**config.mk**
```make
export PLATFORM = ihp-sg13g2
export DESIGN_NAME = mole_slot_scheduler
export DESIGN_NICKNAME = d
export VERILOG_FILES = /design/src/rtl/mole_slot_scheduler.sv
export SDC_FILE = /design/constraint.sdc
export NUM_CORES = 1
export LEC_CHECK = 0
export BUFFER_PORTS_ARGS = -buffer_cell sg13g2_buf_4
export CAP_MARGIN = 25
export CORE_MARGIN = 20
export CORE_UTILIZATION = 55
export DETAILED_ROUTE_END_ITERATION = 8
export GPL_ROUTABILITY_DRIVEN = 1
export PLACE_DENSITY = 0.76
export SLEW_MARGIN = 20
export SYNTH_ARGS = -nofsm -noshare
export SYNTH_HDL_FRONTEND = slang
export SYNTH_SLANG_ARGS = --single-unit
```
**constraint.sdc**
```tcl
create_clock -name clock -period 5.5 [get_ports clock]
set_input_delay 1.65 -clock clock [delete_from_list [all_inputs] [get_ports clock]]
set_output_delay 1.65 -clock clock [all_outputs]
set_load 0.02 [all_outputs]
```
**src/rtl/mole_slot_scheduler.sv**
```systemverilog
// Per-slot lifecycle controller for the mole field: spawn, hit, timeout and
// display sequencing of every slot, plus the hit/miss event outputs.
module mole_slot_scheduler #(
   parameter int unsigned NUM_MOLES      = 5,
   parameter int unsigned LIFETIME_TICKS = 3,
   parameter int unsigned SHOW_TICKS     = 1
) (
   input  logic                     clock,
   input  logic                     reset,
   input  logic                     enable,
   input  logic                     tick,
   input  logic [NUM_MOLES-1:0]     spawnMask,
   input  logic                     hitValid,
   input  logic [2:0]               hitIndex,
   output logic [2*NUM_MOLES-1:0]   moleState,
   output logic [NUM_MOLES-1:0]     molesVisible,
   output logic                     hitPulse,
   output logic [2:0]               hitSlot,
   output logic                     badHitPulse,
   output logic                     missPulse,
   output logic [7:0]               missCount
);

   typedef enum logic [1:0] {
      OFFSCREEN = 2'd0,
      ONSCREEN  = 2'd1,
      HIT       = 2'd2,
      MISS      = 2'd3
   } slotState_t;

   localparam logic [3:0] LIFE_INIT = 4'(LIFETIME_TICKS);
   localparam logic [3:0] SHOW_INIT = 4'(SHOW_TICKS);

   slotState_t           state     [NUM_MOLES];
   slotState_t           stateNext [NUM_MOLES];
   logic [3:0]           life      [NUM_MOLES];
   logic [3:0]           lifeNext  [NUM_MOLES];
   logic [3:0]           show      [NUM_MOLES];
   logic [3:0]           showNext  [NUM_MOLES];
   logic [NUM_MOLES-1:0] timeoutVec;
   logic [NUM_MOLES-1:0] visibleNext;
   logic                 goodHit;
   logic                 badHit;
   logic [2:0]           hitSlotNext;
   logic [3:0]           missInc;
   logic [8:0]           missSum;
   logic [7:0]           missCountNext;

   always_comb begin
      goodHit     = 1'b0;
      hitSlotNext = hitSlot;
      timeoutVec  = '0;
      visibleNext = '0;
      for (int unsigned i = 0; i < NUM_MOLES; i++) begin
         stateNext[i] = state[i];
         lifeNext[i]  = life[i];
         showNext[i]  = show[i];
         if (!enable) begin
            stateNext[i] = OFFSCREEN;
            lifeNext[i]  = '0;
            showNext[i]  = '0;
         end else begin
            case (state[i])
               OFFSCREEN: begin
                  if (tick && spawnMask[i]) begin
                     stateNext[i] = ONSCREEN;
                     lifeNext[i]  = LIFE_INIT;
                  end
               end
               ONSCREEN: begin
                  // A hit takes priority over a simultaneous final tick.
                  if (hitValid && (hitIndex == 3'(i))) begin
                     stateNext[i] = HIT;
                     showNext[i]  = SHOW_INIT;
                     lifeNext[i]  = '0;
                     goodHit      = 1'b1;
                     hitSlotNext  = 3'(i);
                  end else if (tick) begin
                     if (life[i] == 4'd1) begin
                        stateNext[i]  = MISS;
                        showNext[i]   = SHOW_INIT;
                        lifeNext[i]   = '0;
                        timeoutVec[i] = 1'b1;
                     end else begin
                        lifeNext[i] = life[i] - 4'd1;
                     end
                  end
               end
               HIT, MISS: begin
                  if (tick) begin
                     if (show[i] == 4'd1) begin
                        stateNext[i] = OFFSCREEN;
                        showNext[i]  = '0;
                     end else begin
                        showNext[i] = show[i] - 4'd1;
                     end
                  end
               end
               default: stateNext[i] = OFFSCREEN;
            endcase
         end
         visibleNext[i] = (stateNext[i] == ONSCREEN);
      end

      badHit = enable && hitValid && !goodHit;

      missInc = '0;
      for (int unsigned i = 0; i < NUM_MOLES; i++) begin
         missInc = missInc + {3'b000, timeoutVec[i]};
      end
      missSum = {1'b0, missCount} + {5'b00000, missInc};

      if (!enable) begin
         missCountNext = '0;
      end else if (missSum[8]) begin
         missCountNext = '1;
      end else begin
         missCountNext = missSum[7:0];
      end
   end

   always_ff @(posedge clock or posedge reset) begin
      if (reset) begin
         for (int unsigned i = 0; i < NUM_MOLES; i++) begin
            state[i] <= OFFSCREEN;
            life[i]  <= '0;
            show[i]  <= '0;
         end
      end else begin
         for (int unsigned i = 0; i < NUM_MOLES; i++) begin
            state[i] <= stateNext[i];
            life[i]  <= lifeNext[i];
            show[i]  <= showNext[i];
         end
      end
   end

   always_ff @(posedge clock or posedge reset) begin
      if (reset) begin
         molesVisible <= '0;
         hitPulse     <= 1'b0;
         hitSlot      <= '0;
         badHitPulse  <= 1'b0;
         missPulse    <= 1'b0;
         missCount    <= '0;
      end else begin
         molesVisible <= visibleNext;
         hitPulse     <= goodHit;
         hitSlot      <= hitSlotNext;
         badHitPulse  <= badHit;
         missPulse    <= |timeoutVec;
         missCount    <= missCountNext;
      end
   end

   // The slot registers themselves form the state output; this is wiring only.
   always_comb begin
      moleState = '0;
      for (int unsigned i = 0; i < NUM_MOLES; i++) begin
         moleState[2*i +: 2] = state[i];
      end
   end

endmodule
```
==> impl_summary.md, run 1 <==
Floorplan
The top-level I/O count is 42. The die covers 25310 um2. The floorplan step defined a core boundary enclosing 13440 um2. The y dimension of the die is 159.1 um.

The flow inserted 0 tap cells. In this run the horizontal extent of the chip is 159.1 um. The count of standard-cell rows is 30.

The initial standard-cell utilization of the core is 0.5802.

Timing
The measured slew at the worst slew-check pin is 0.4844 ns. The total count of hold-check failures in the final report came to 0. The clock period could shrink to around 3.5 ns. Of the available clock period, the critical path in the final layout requires 0.6285. The max-fanout violation count is 1. The total of endpoints with negative setup slack in the final report is 0.

The relative slew slack is 0.8068. Derived from the worst setup path, the maximum achievable clock frequency is slightly below 300 MHz. The number of max-slew violations in the final report came to 0. On the final layout, the worst clock skew is 0.003276 ns.

Setup repair after global routing left no endpoint under its margin. The setup TNS after final layout is 0 ns.

CTS
The count of buffers added by post-CTS timing repair for setup is 0. The CTS clock-pin slew for the worst setup and hold paths is 0.03 ns. TritonCTS built the clock tree. The clock reaches the later pin of the worst-skew pair after 0.33 ns. The clock tree synthesis step divided the H-tree into 4 levels.

Gates resized during post-CTS repair numbered 0. The clock passes through at most 2 buffers. After clock tree synthesis, the flow added hold-fix buffers numbering 0. The number of clock buffers added by TritonCTS is 17.

The clock drives 69 sinks. The root buffer selected by CTS is sg13g2_buf_4.

Placed design
Once placement finished, the instance area stood at 8188 um2. The total of buffers placed on input and output ports is 41. Detailed placement finished with a half-perimeter wire length of 10730 um.

The global placer's final weighted congestion is 0.5063.

Outcome
The run finished, with violations left. The checks that failed: fanout limit.

Global routing
Entering global routing, the biggest net connects 17 pins. The number of global-route vias before repair is 3748. The initial antenna violation count was 0. The remaining global-route overflow is 0. The first-pass GRT wire length is 23000 um.

The aggregate global-route resource usage is 0.07734.

Synth
The number of nets in the synthesized netlist is roughly 540. For this run, the number of Yosys warnings is 1. The share of the yosys chip area belonging to registers is 0.4334. The distinct cell type count of the synthesized netlist is 38.

The mapped cell area is 7800 um2. The number of register bits inferred by synthesis is 69. The number of instances in the synthesized netlist is roughly 520. A synthesized cell averages 14.91 um2.

Drt
The first-pass iteration count of the detailed router is 4. After detailed routing, the wire length on Metal2 is 7202 um. Dividing the detail-routed wire length by the instance count gives roughly 24 um. The number of DRC markers in iteration 0 is 240. After detailed routing, the number of vias per cell comes to roughly 6.5. Once detail routing completed, the nets flagged for antenna violations numbered 0.

The final layout contains routed wiring with a total length of about 14000 um. In the detailed route, the total length drawn on Metal3 is roughly 6100 um. After detailed routing, the number of remaining DRC violations is 0.

The via total after detailed routing is 3830. In this run the top signal layer used is Metal5. The routed design uses between 500 and 600 um of Metal4 wire.

Layout
In the final layout, the share of cells above drive strength 1 is 0.1265. The number of nets in the layout is 597. The antenna diode count is 0. Compared with the post-synthesis result, the final layout area differs by 10.77%. Summing all non-filler instances in the final layout gives an area of between 8000 and 9000 um2.

The library cells used most frequently in the layout, excluding fill and tap cells, are sg13g2_o21ai_1 (83), sg13g2_dfrbpq_1 (69), sg13g2_nand2_1 (56). After filler insertion, the fill cell instance count of the layout stands at 713. The commonest non-fill, non-tap cell in the layout is sg13g2_o21ai_1.

Setup path
Measured in cells, the most critical reg-to-reg path has a length of 11. Among all stages on the critical path, the largest delay is contributed by sg13g2_nand4_1. The most frequent cell on the critical path is sg13g2_buf_1. Data on the critical path is required at its endpoint by ~5.7 ns. Traced cell by cell, the critical path runs through buf_4 > buf_1 > buf_1 > nand3b_1 > nor4_2 > nand4_1 > a21o_1 > a221oi_1 > a21oi_2 > a21oi_2 > buf_1 > xor2_1 > o21ai_1.

At the worst endpoint, the arrival time is 3.67 ns. The kind of launch point of the worst setup path is an input pin. The type of the worst setup path is in -> reg. In this design, the stage delay of the slowest critical-path cell is ~0.24 ns.

The highest net fanout along the worst path is 8. STA classifies the critical path endpoint as a flop.

Flow run
Max-cap violations in this run came to 0.

Power and ir drop
The worst vdd rail ir drop is 2.823 mV. The standby leakage power is 347.4 nW. For this design the ratio of total power to cell area is 150.3 nW/um2.

Hold path
The class of the worst hold path is reg -> reg. The worst hold path depth is 2.
per-stage QoR:
step | cells | hold WS, ns | utilization | setup WS (ns) | total power [mW]
2_1_floorplan | 523 | 0.2721 | - | 2.353 | 0.8881
6_report | 593 | 0.3074 | 0.6426 | 2.043 | 1.299
3_3_place_gp | 565 | 0.2872 | 0.6090 | 1.861 | 0.9316
3_5_place_dp | 565 | 0.3000 | 0.6090 | 1.721 | 0.9371
5_1_grt | 593 | 0.3229 | 0.6426 | 1.896 | 1.354
4_1_cts | 593 | 0.3105 | 0.6426 | 2.063 | 1.309
flip-flops by register name (all words and copies together) (netlist names):
signal / cells
badHitPulse: 1
hitPulse: 1
hitSlot: 3
life: 20
missCount: 8
missPulse: 1
moleState: 10
molesVisible: 5
show: 20
power by group:
| group | switching (mW) | internal [mW] |
|---|---|---|
| sequential | 0.0277 | 0.735 |
| clock | 0.142 | 0.225 |
| combinational | 0.0945 | 0.0743 |
| total | 0.264 | 1.03 |
synth_stat cells, drive strengths merged:
cell type  number  area, um2
or3             1      12.70
or2             1      9.072
or4             3      45.36
a221oi          4      58.06
and4            3      45.36
inv            18      101.6
nor4            7      119.8
a21oi          46      439.1
nand3b          7      88.91
a22oi          11      119.3
a21o            6      76.20
nand4           5      54.43
and3           12      152.4
mux2            6      108.9
nor3           18      163.3
dfrbpq         69       3380
nand2b         32      301.2
buf            32      446.3
xnor2           7      101.6
nor2b          12      108.9
nor2           50      370.1
nand2          57      417.3
o21ai          83      753.0
nand3          11      99.79
xor2            5      72.58
and2           17      154.2
kinds of logic after synthesis:
logic type      Yosys count  synth area share
simple gates            236            0.2747
xor+xnor                 12           0.02233
compound gates          150            0.1853
mux                       6           0.01396
buf+inv                  50           0.07025
flops                    69            0.4334
worst max-delay path, delay by kind of cell:
family / cells / cell delay [ns]
AOI/OAI and AO/OA: 5 / 0.66
buffers and inverters: 4 / 0.61
and+or+nand+nor: 3 / 0.60
xor gates and xnor gates: 1 / 0.15
path summary, 6_finish.rpt:
kind                                        start                      to  slack, ns
setup reg to reg           moleState[3]$_DFF_PP0_  missCount[6]$_DFF_PP0_       3.51
min in group asynchronous                   reset     show[3]$_DFFE_PP0P_       1.63
hold / removal               hitSlot[2]$_DFF_PP0_    hitSlot[2]$_DFF_PP0_       0.31
hold reg to reg              hitSlot[2]$_DFF_PP0_    hitSlot[2]$_DFF_PP0_       0.31
max in group asynchronous                   reset    hitSlot[1]$_DFF_PP0_       3.10
setup / recovery                             tick  missCount[3]$_DFF_PP0_       2.04
layer usage:
layer | vias up | track usage
Metal1 | 1997 | -
Metal4 | 3 | 0.001068
Metal2 | 1725 | 0.1959
Metal3 | 105 | 0.1212
Metal5 | - | 0
layout make-up:
cell class	count	area, um2	area share
clock buffer	17	391.9	0.04536
clock inverter	11	59.88	0.006930
inverter	18	101.6	0.01176
multi-input combinational	404	3872	0.4481
sequential	69	3380	0.3912
timing repair buffer	74	834.6	0.09660
Power figures use the tool's default switching activity.
==> run 2: changes to the inputs <==
clock period = 3.25 ns   (was 5.5 ns; I/O delays follow)
==> run 2 against run 1 <==
The run still ends with fanout limit unresolved; setup slack worse by 1.4 ns; core utilization barely moved; power up 69%; sequential power increased by 69%; global-route usage down 0.30 points; routed wire length decreased by 2.8%; sequential cell count unchanged; clock power rose by 69%; register-to-register slack worse by 2.3 ns; critical path type unchanged; critical endpoint is now missCount[7]$_DFF_PP0_.
==> impl_summary.md, run 2 (synthesis results as in run 1) <==
Setup path
At the worst endpoint, the required time is 3.47 ns. The launch instance of the worst register-to-register path is life[4]$_DFFE_PP0P_. The type of destination of the critical path is a flop.

The number of cells on the worst reg-to-reg path is 10. STA classifies the critical path startpoint as an input pin. The highest net fanout along the worst path is 8.

The capturing point of the worst reg2reg path is missCount[7]$_DFF_PP0_. The worst register-to-register path has a setup slack of roughly 1.3 ns. The data arrival time of the critical path is 2.86 ns. The critical path in this run is classified as in -> reg.

Power and ir drop
The areal power density over the cells is 253.9 nW/um2. The analysis attributes to net switching a power of 444.3 uW. Of the total power, registers draw 0.587. The proportion of total power due to net switching is 0.2024. Of the total power, the clock network draws 0.282.

The worst vdd rail ir drop is 2.803 mV. Internal power comes to 1.750 mW. The analysis attributes to cell leakage a power of 348.6 nW. The logic gate share of total power is 0.131.

Timing
The max-fanout violation count is 1. The total of endpoints with negative setup slack in the final report is 0. The shortest period the worst path allows is 2.643 ns. The post-route worst setup slack is 0.6069 ns. Measured against its own limit, the worst slew margin works out to 0.8203.

The total count of hold-check failures in the final report was 0. Setup repair after global routing left no endpoint under its margin. The measured slew at the worst slew-check pin is 0.4505 ns.

The number of max-slew violations in the final report is 0. The clock tree skew after final layout is 0.006781 ns. The highest attainable clock frequency is 378.3 MHz. The final critical-path share of the clock period is 0.8133. For the final routed database, the setup TNS stands at 0 ns.

Global routing
The initial antenna violation count came to 0. The first-pass GRT wire length is between 20000 and 25000 um. The number of global-route vias before repair was 3787. The maximum number of pins on one net before global-route repair is 17. Global routing finished with a remaining overflow of 0.

The aggregate global-route resource usage is 0.07436.

Layout
The number of standard cells in the final layout excluding fillers is 593. After filler insertion, the fill cell instance count of the layout stands at 699. After routing the design area is 8642 um2. From synthesis to final layout, the design area changed by 10.79%. The fraction of layout cells with a size suffix above 1 is 0.1282. The library cell used most frequently in the layout, excluding fill and tap cells, is sg13g2_o21ai_1. The top cell types in the final layout, fill and taps aside, are sg13g2_o21ai_1 (83), sg13g2_dfrbpq_1 (69), sg13g2_nand2_1 (56). The repair_antennas step left the layout with diodes totalling 0.

After the last flow step, the layout net total stands at 597.

Placed design
The cell area after placement is 8190 um2. The setup slack after placement is 0.2904 ns. The congestion estimate from routability-driven global placement came to 0.5052. The number of cells in the design after placement is ~570. The total of buffers placed on input and output ports is between 40 and 50. The sum of net half-perimeters after detailed placement is around 10000 um.

Drt
The routed length per instance is 22.86 um. The detailed-route vias per instance is about 6.5. The routed layout has 3866 vias. The number of DRC markers in iteration 0 is 233. Once detail routing completed, the nets flagged for antenna violations numbered 0.

In the final routing, the length of wire on Metal2 measures 6897 um. The first TritonRoute pass finished after 4 iterations. In the detailed route, the total length drawn on Metal4 is ~520 um. The routed design uses 6132 um of Metal3 wire. After detailed routing, the number of remaining DRC violations is 0. The detailed-route wire length is 13550 um.

Hold path
The path with the worst hold slack has its endpoint at hitSlot[1]$_DFF_PP0_. Counting instances, the worst hold path has a depth of 2. The class of the worst hold path is reg -> reg. In this run the most critical hold path is launched from hitSlot[1]$_DFF_PP0_.

CTS
The root buffer cell chosen for the clock tree is sg13g2_buf_4. For this design, the sink count on the clock tree is 69. The largest buffer count on any clock path is 2.

After clock tree synthesis, the clock-pin slew on the worst setup and hold paths is 0.03 ns. The total of cells resized after clock tree synthesis is 0. Counting the buffers created by CTS gives 17. The level count of the clock H-tree is 4. The TritonCTS clock tree is built. For the worst-skew pair, the clock arrives at the later sink with an insertion delay of 0.33 ns.

The count of buffers added by post-CTS timing repair for setup is 0. The hold buffer count at cts is 0.

Floorplan
The count of standard-cell rows is 30. The die is 159.1 um wide. The die is 159.1 um tall. For this configuration, the core starts out at a cell density of 0.5802.

The die covers 25310 um2. The flow inserted 0 tap cells. The top-level I/O count is 42. The core region area is 13440 um2.

Outcome
The run finished, with violations left. The checks that failed: fanout limit.

Flow run
The number of max-cap violations is 0.
## run 2: changes by cell type in the layout (fill, tap and decap cells not counted)
cell	previous run	this run
sg13g2_buf_1	33	32
sg13g2_buf_2	0	1
## run 2: routing by layer
metal | share of wire | track usage | vias up
Metal1 | - | - | 1992
Metal3 | 0.45 | 0.1159 | 98
Metal4 | 0.039 | 0 | 0
Metal5 | 0 | 0 | -
Metal2 | 0.51 | 0.1902 | 1776
## run 2: layout make-up
cell class / instances / area [um2] / share of cell area
inverter: 18 / 101.6 / 0.01176
sequential: 69 / 3380 / 0.3911
multi-input combinational: 404 / 3872 / 0.4480
clock inverter: 11 / 59.88 / 0.006928
clock buffer: 17 / 391.9 / 0.04535
timing repair buffer: 74 / 836.4 / 0.09679
## run 2: worst max path at each step
stage | start | to | slack [ns] | depth (start not counted)
6_report | hitValid | missCount[7]$_DFF_PP0_ | 0.61 | 12
3_3_place_gp | hitValid | missCount[6]$_DFF_PP0_ | 0.37 | 12
5_1_grt | hitValid | missCount[7]$_DFF_PP0_ | 0.50 | 12
4_1_cts | hitValid | missCount[7]$_DFF_PP0_ | 0.65 | 12
3_5_place_dp | hitValid | missCount[7]$_DFF_PP0_ | 0.29 | 12
2_1_floorplan | hitIndex[1] | missCount[3]$_DFF_PP0_ | 0.78 | 11
## run 2: critical path, cell delays in order
cell             delay [ns]
sg13g2_buf_4           0.07
sg13g2_nor2b_1         0.31
sg13g2_buf_1           0.20
sg13g2_nand2_2         0.10
sg13g2_and4_1          0.12
sg13g2_a221oi_1        0.32
sg13g2_o21ai_1         0.15
sg13g2_a21oi_2         0.11
sg13g2_a21oi_2         0.08
sg13g2_buf_1           0.15
sg13g2_o21ai_1         0.14
sg13g2_and2_1          0.11
## run 2: power by group through the flow
stage | logic, mW | clock network (mW) | registers, mW
finish | 0.286 | 0.619 | 1.29
global placement | 0.279 | 0 | 1.30
floorplan | 0.196 | 0 | 1.31
detailed placement | 0.284 | 0 | 1.30
CTS | 0.287 | 0.633 | 1.29
global route | 0.316 | 0.669 | 1.30
## run 2: metrics by stage
| step | hold slack (ns) | total power, mW | utilization |
|---|---|---|---|
| 5_1_grt | 0.3090 | 2.280 | 0.6428 |
| 2_1_floorplan | 0.2721 | 1.503 | - |
| 3_5_place_dp | 0.2869 | 1.584 | 0.6092 |
| 6_report | 0.2929 | 2.194 | 0.6428 |
| 3_3_place_gp | 0.2858 | 1.578 | 0.6092 |
| 4_1_cts | 0.2961 | 2.209 | 0.6428 |
==> run 3: changes to the inputs <==
clock period = 2.7 ns   (was 3.25 ns; I/O delays follow)
==> run 3 against run 2 <==
The flow still finishes with violations (fanout limit); clock skew shrank 0.0041 ns; global-route usage grew 0.31 points; sequential cell count is the same; clock power grew 20%; setup slack lost 0.15 ns; hold slack gained 0.0072 ns; count of clock-buffer cells in the layout is the same; sequential share of layout area shrank 0.22 points; critical path type unchanged; critical endpoint is now missCount[3]$_DFF_PP0_; largest power group unchanged; highest routed layer is now Metal5.
==> impl_summary.md, run 3 (synthesis results as in run 1) <==
Layout
Leaving out fill and tap cells, the most frequent cells in the layout are sg13g2_o21ai_1 (83), sg13g2_dfrbpq_1 (69), sg13g2_nand2_1 (56). The fraction of layout cells with a size suffix above 1 is 0.1250. The number of nets in the layout is 604.

For this run, the number of standard cells in the final layout without fillers is 600. Leaving out fill and tap cells, the most frequent cell in the layout is sg13g2_o21ai_1. The post-synthesis to final-layout area growth is 11.42%.

The filler cell count is 681. The antenna diode count is 0.

Floorplan
After floorplanning, the core was divided into 30 placement rows. The core region area is around 13000 um2. In this run the horizontal extent of the chip is 159.1 um. The design received a total of 0 well taps at floorplan. The floorplan die area is 25310 um2. In this run the count of I/O pins placed on the die edge is 42. The y dimension of the die is 159.1 um.

The initial utilization of the core area, before any placement, comes to 0.5802.

Global routing
Summed over all layers, the global routing overflow is 0. For this run, the total global-route usage over all layers was measured as 0.07746. The number of global-route vias before repair was between 3000 and 4000. The first-pass GRT wire length is 23420 um. The maximum number of pins on one net before global-route repair is 17. The initial antenna violation count is 0.

Setup path
The capturing point of the worst reg2reg path is missCount[3]$_DFF_PP0_. The type of destination of the critical path is a flop. The most critical setup path has its startpoint at tick.

Along the worst path, the maximum fanout reaches 8. The required time of the worst setup path is between 2 and 3 ns. The launch instance of the worst register-to-register path is life[16]$_DFFE_PP0P_.

The kind of launch point of the worst setup path is an input pin. The type of the worst setup path is in -> reg. In this run the worst setup path terminates at missCount[3]$_DFF_PP0_.

The setup slack on the worst flop-to-flop path is 0.78 ns. The data arrival time of the critical path is 2.45 ns. For the worst flop-to-flop path, the logic depth is 10.

Placed design
The setup slack after placement is 0.1428 ns. Summed over all nets, the half-perimeter wirelength after detailed placement is 11010 um. The total of buffers placed on input and output ports is ~40. The number of cells in the design after placement is 572. The congestion estimate from routability-driven global placement came to a little over 0.5.

Timing
The post-route worst setup slack is 0.4568 ns. The setup TNS after final layout is 0 ns. Setup violations remaining at the end of the flow were counted as 0. The worst path needs ~2.2 ns of the cycle, external delays included. The number of max-slew violations in the final report is 0. The highest attainable clock frequency is 445.8 MHz. In the finished design, the share of the clock period the worst path needs comes to 0.8308. Setup repair after global routing left no endpoint under its margin. The relative slew slack is 0.8261. The measured slew at the worst slew-check pin is 0.4359 ns. The max-fanout violation count is 1. The clock tree skew after final layout is 0.002669 ns. The total count of hold-check failures in the final report is 0.

Drt
The detailed-route vias per instance is 6.622. The detail route stage leaves a number of antenna-violating nets equal to 0. After detailed routing, the number of remaining DRC violations is 0. The detailed router finished its first iteration with 250 violations. The via total after detailed routing is 3973.

For this run, the detailed router's first-pass iteration total came to 4. Dividing the detail-routed wire length by the instance count gives 23.49 um. The detailed-route wire length is 14090 um.

CTS
The number of setup buffers added after CTS is 0. The clock passes through at most 2 buffers. Post-CTS repair changed the size of 0 cells. TritonCTS built the clock tree. CTS saw 69 sinks. The root buffer selected by CTS is sg13g2_buf_4. In this run, post-CTS hold repair placed 0 buffers. The CTS clock-pin slew for the worst setup and hold paths is 0.03 ns. The H-tree generated during clock tree synthesis spans 4 levels.

The number of CTS-inserted buffers is 17. The source-to-sink clock delay at the later pin of the worst-skew pair is 0.33 ns.

Outcome
The checks that failed: fanout limit. The run finished, with violations left.

Power and ir drop
The worst vdd rail ir drop is 6.711 mV. In this run the power density over the cells is 304.1 nW/um2. For this design the static power due to leakage is 348.5 nW.

Flow run
The number of max-cap violations is 0.

Hold path
The class of the worst hold path is reg -> reg.
-- run 3: where the power goes --
part / internal (mW) / switching [mW]
clock: 0.458 / 0.284
sequential: 1.50 / 0.0565
combinational: 0.153 / 0.195
-- run 3: cell type report --
type | instances | area (um2) | area share
flip-flops and latches | 69 | 3380 | 0.3889
inverters | 18 | 101.6 | 0.01169
clock inverters | 11 | 59.88 | 0.006889
repair buffers | 81 | 885.4 | 0.1019
multi-input cells | 404 | 3872 | 0.4455
clock buffers | 17 | 391.9 | 0.04509
-- run 3: worst min-delay path by stage --
stage / from / endpoint / slack [ns] / cells after the start
final: hitSlot[1]$_DFF_PP0_ / hitSlot[1]$_DFF_PP0_ / 0.30 / 2
after floorplan: life[19]$_DFFE_PP0P_ / life[19]$_DFFE_PP0P_ / 0.27 / 1
after global placement: hitSlot[1]$_DFF_PP0_ / hitSlot[1]$_DFF_PP0_ / 0.29 / 2
after detailed placement: hitSlot[1]$_DFF_PP0_ / hitSlot[1]$_DFF_PP0_ / 0.29 / 2
after global routing: life[19]$_DFFE_PP0P_ / life[19]$_DFFE_PP0P_ / 0.32 / 1
after CTS: hitSlot[1]$_DFF_PP0_ / hitSlot[1]$_DFF_PP0_ / 0.30 / 2
-- run 3: per-layer routing --
| layer | wire, um | part of all wire | up-vias | GRT usage |
|---|---|---|---|---|
| Metal5 | 34 | 0.0024 | - | 0 |
| Metal4 | 764 | 0.054 | 4 | 0.0003559 |
| Metal3 | 6149 | 0.44 | 164 | 0.1193 |
| Metal2 | 7144 | 0.51 | 1791 | 0.1997 |
| Metal1 | - | - | 2014 | - |
-- run 3: worst max-delay path, stage by stage --
cell and delay (ns):
sg13g2_buf_4 0.10, sg13g2_buf_1 0.14, sg13g2_and3_1 0.21, sg13g2_nand4_1 0.20, sg13g2_a21o_1 0.19, sg13g2_a221oi_1 0.19
sg13g2_a21oi_2 0.12, sg13g2_a21oi_2 0.10, sg13g2_buf_1 0.18, sg13g2_xor2_1 0.14, sg13g2_o21ai_1 0.06
-- run 3: through the flow --
| stage | total power, mW | utilization | hold WS [ns] | cell area (um2) |
|---|---|---|---|---|
| 6_report | 2.643 | 0.6464 | 0.3001 | 8691 |
| 5_1_grt | 2.746 | 0.6464 | 0.3240 | 8691 |
| 4_1_cts | 2.660 | 0.6464 | 0.3043 | 8691 |
| 3_5_place_dp | 1.912 | 0.6128 | 0.2942 | 8239 |
| 3_3_place_gp | 1.900 | 0.6128 | 0.2861 | 8239 |
| 2_1_floorplan | 1.809 | - | 0.2721 | 7800 |
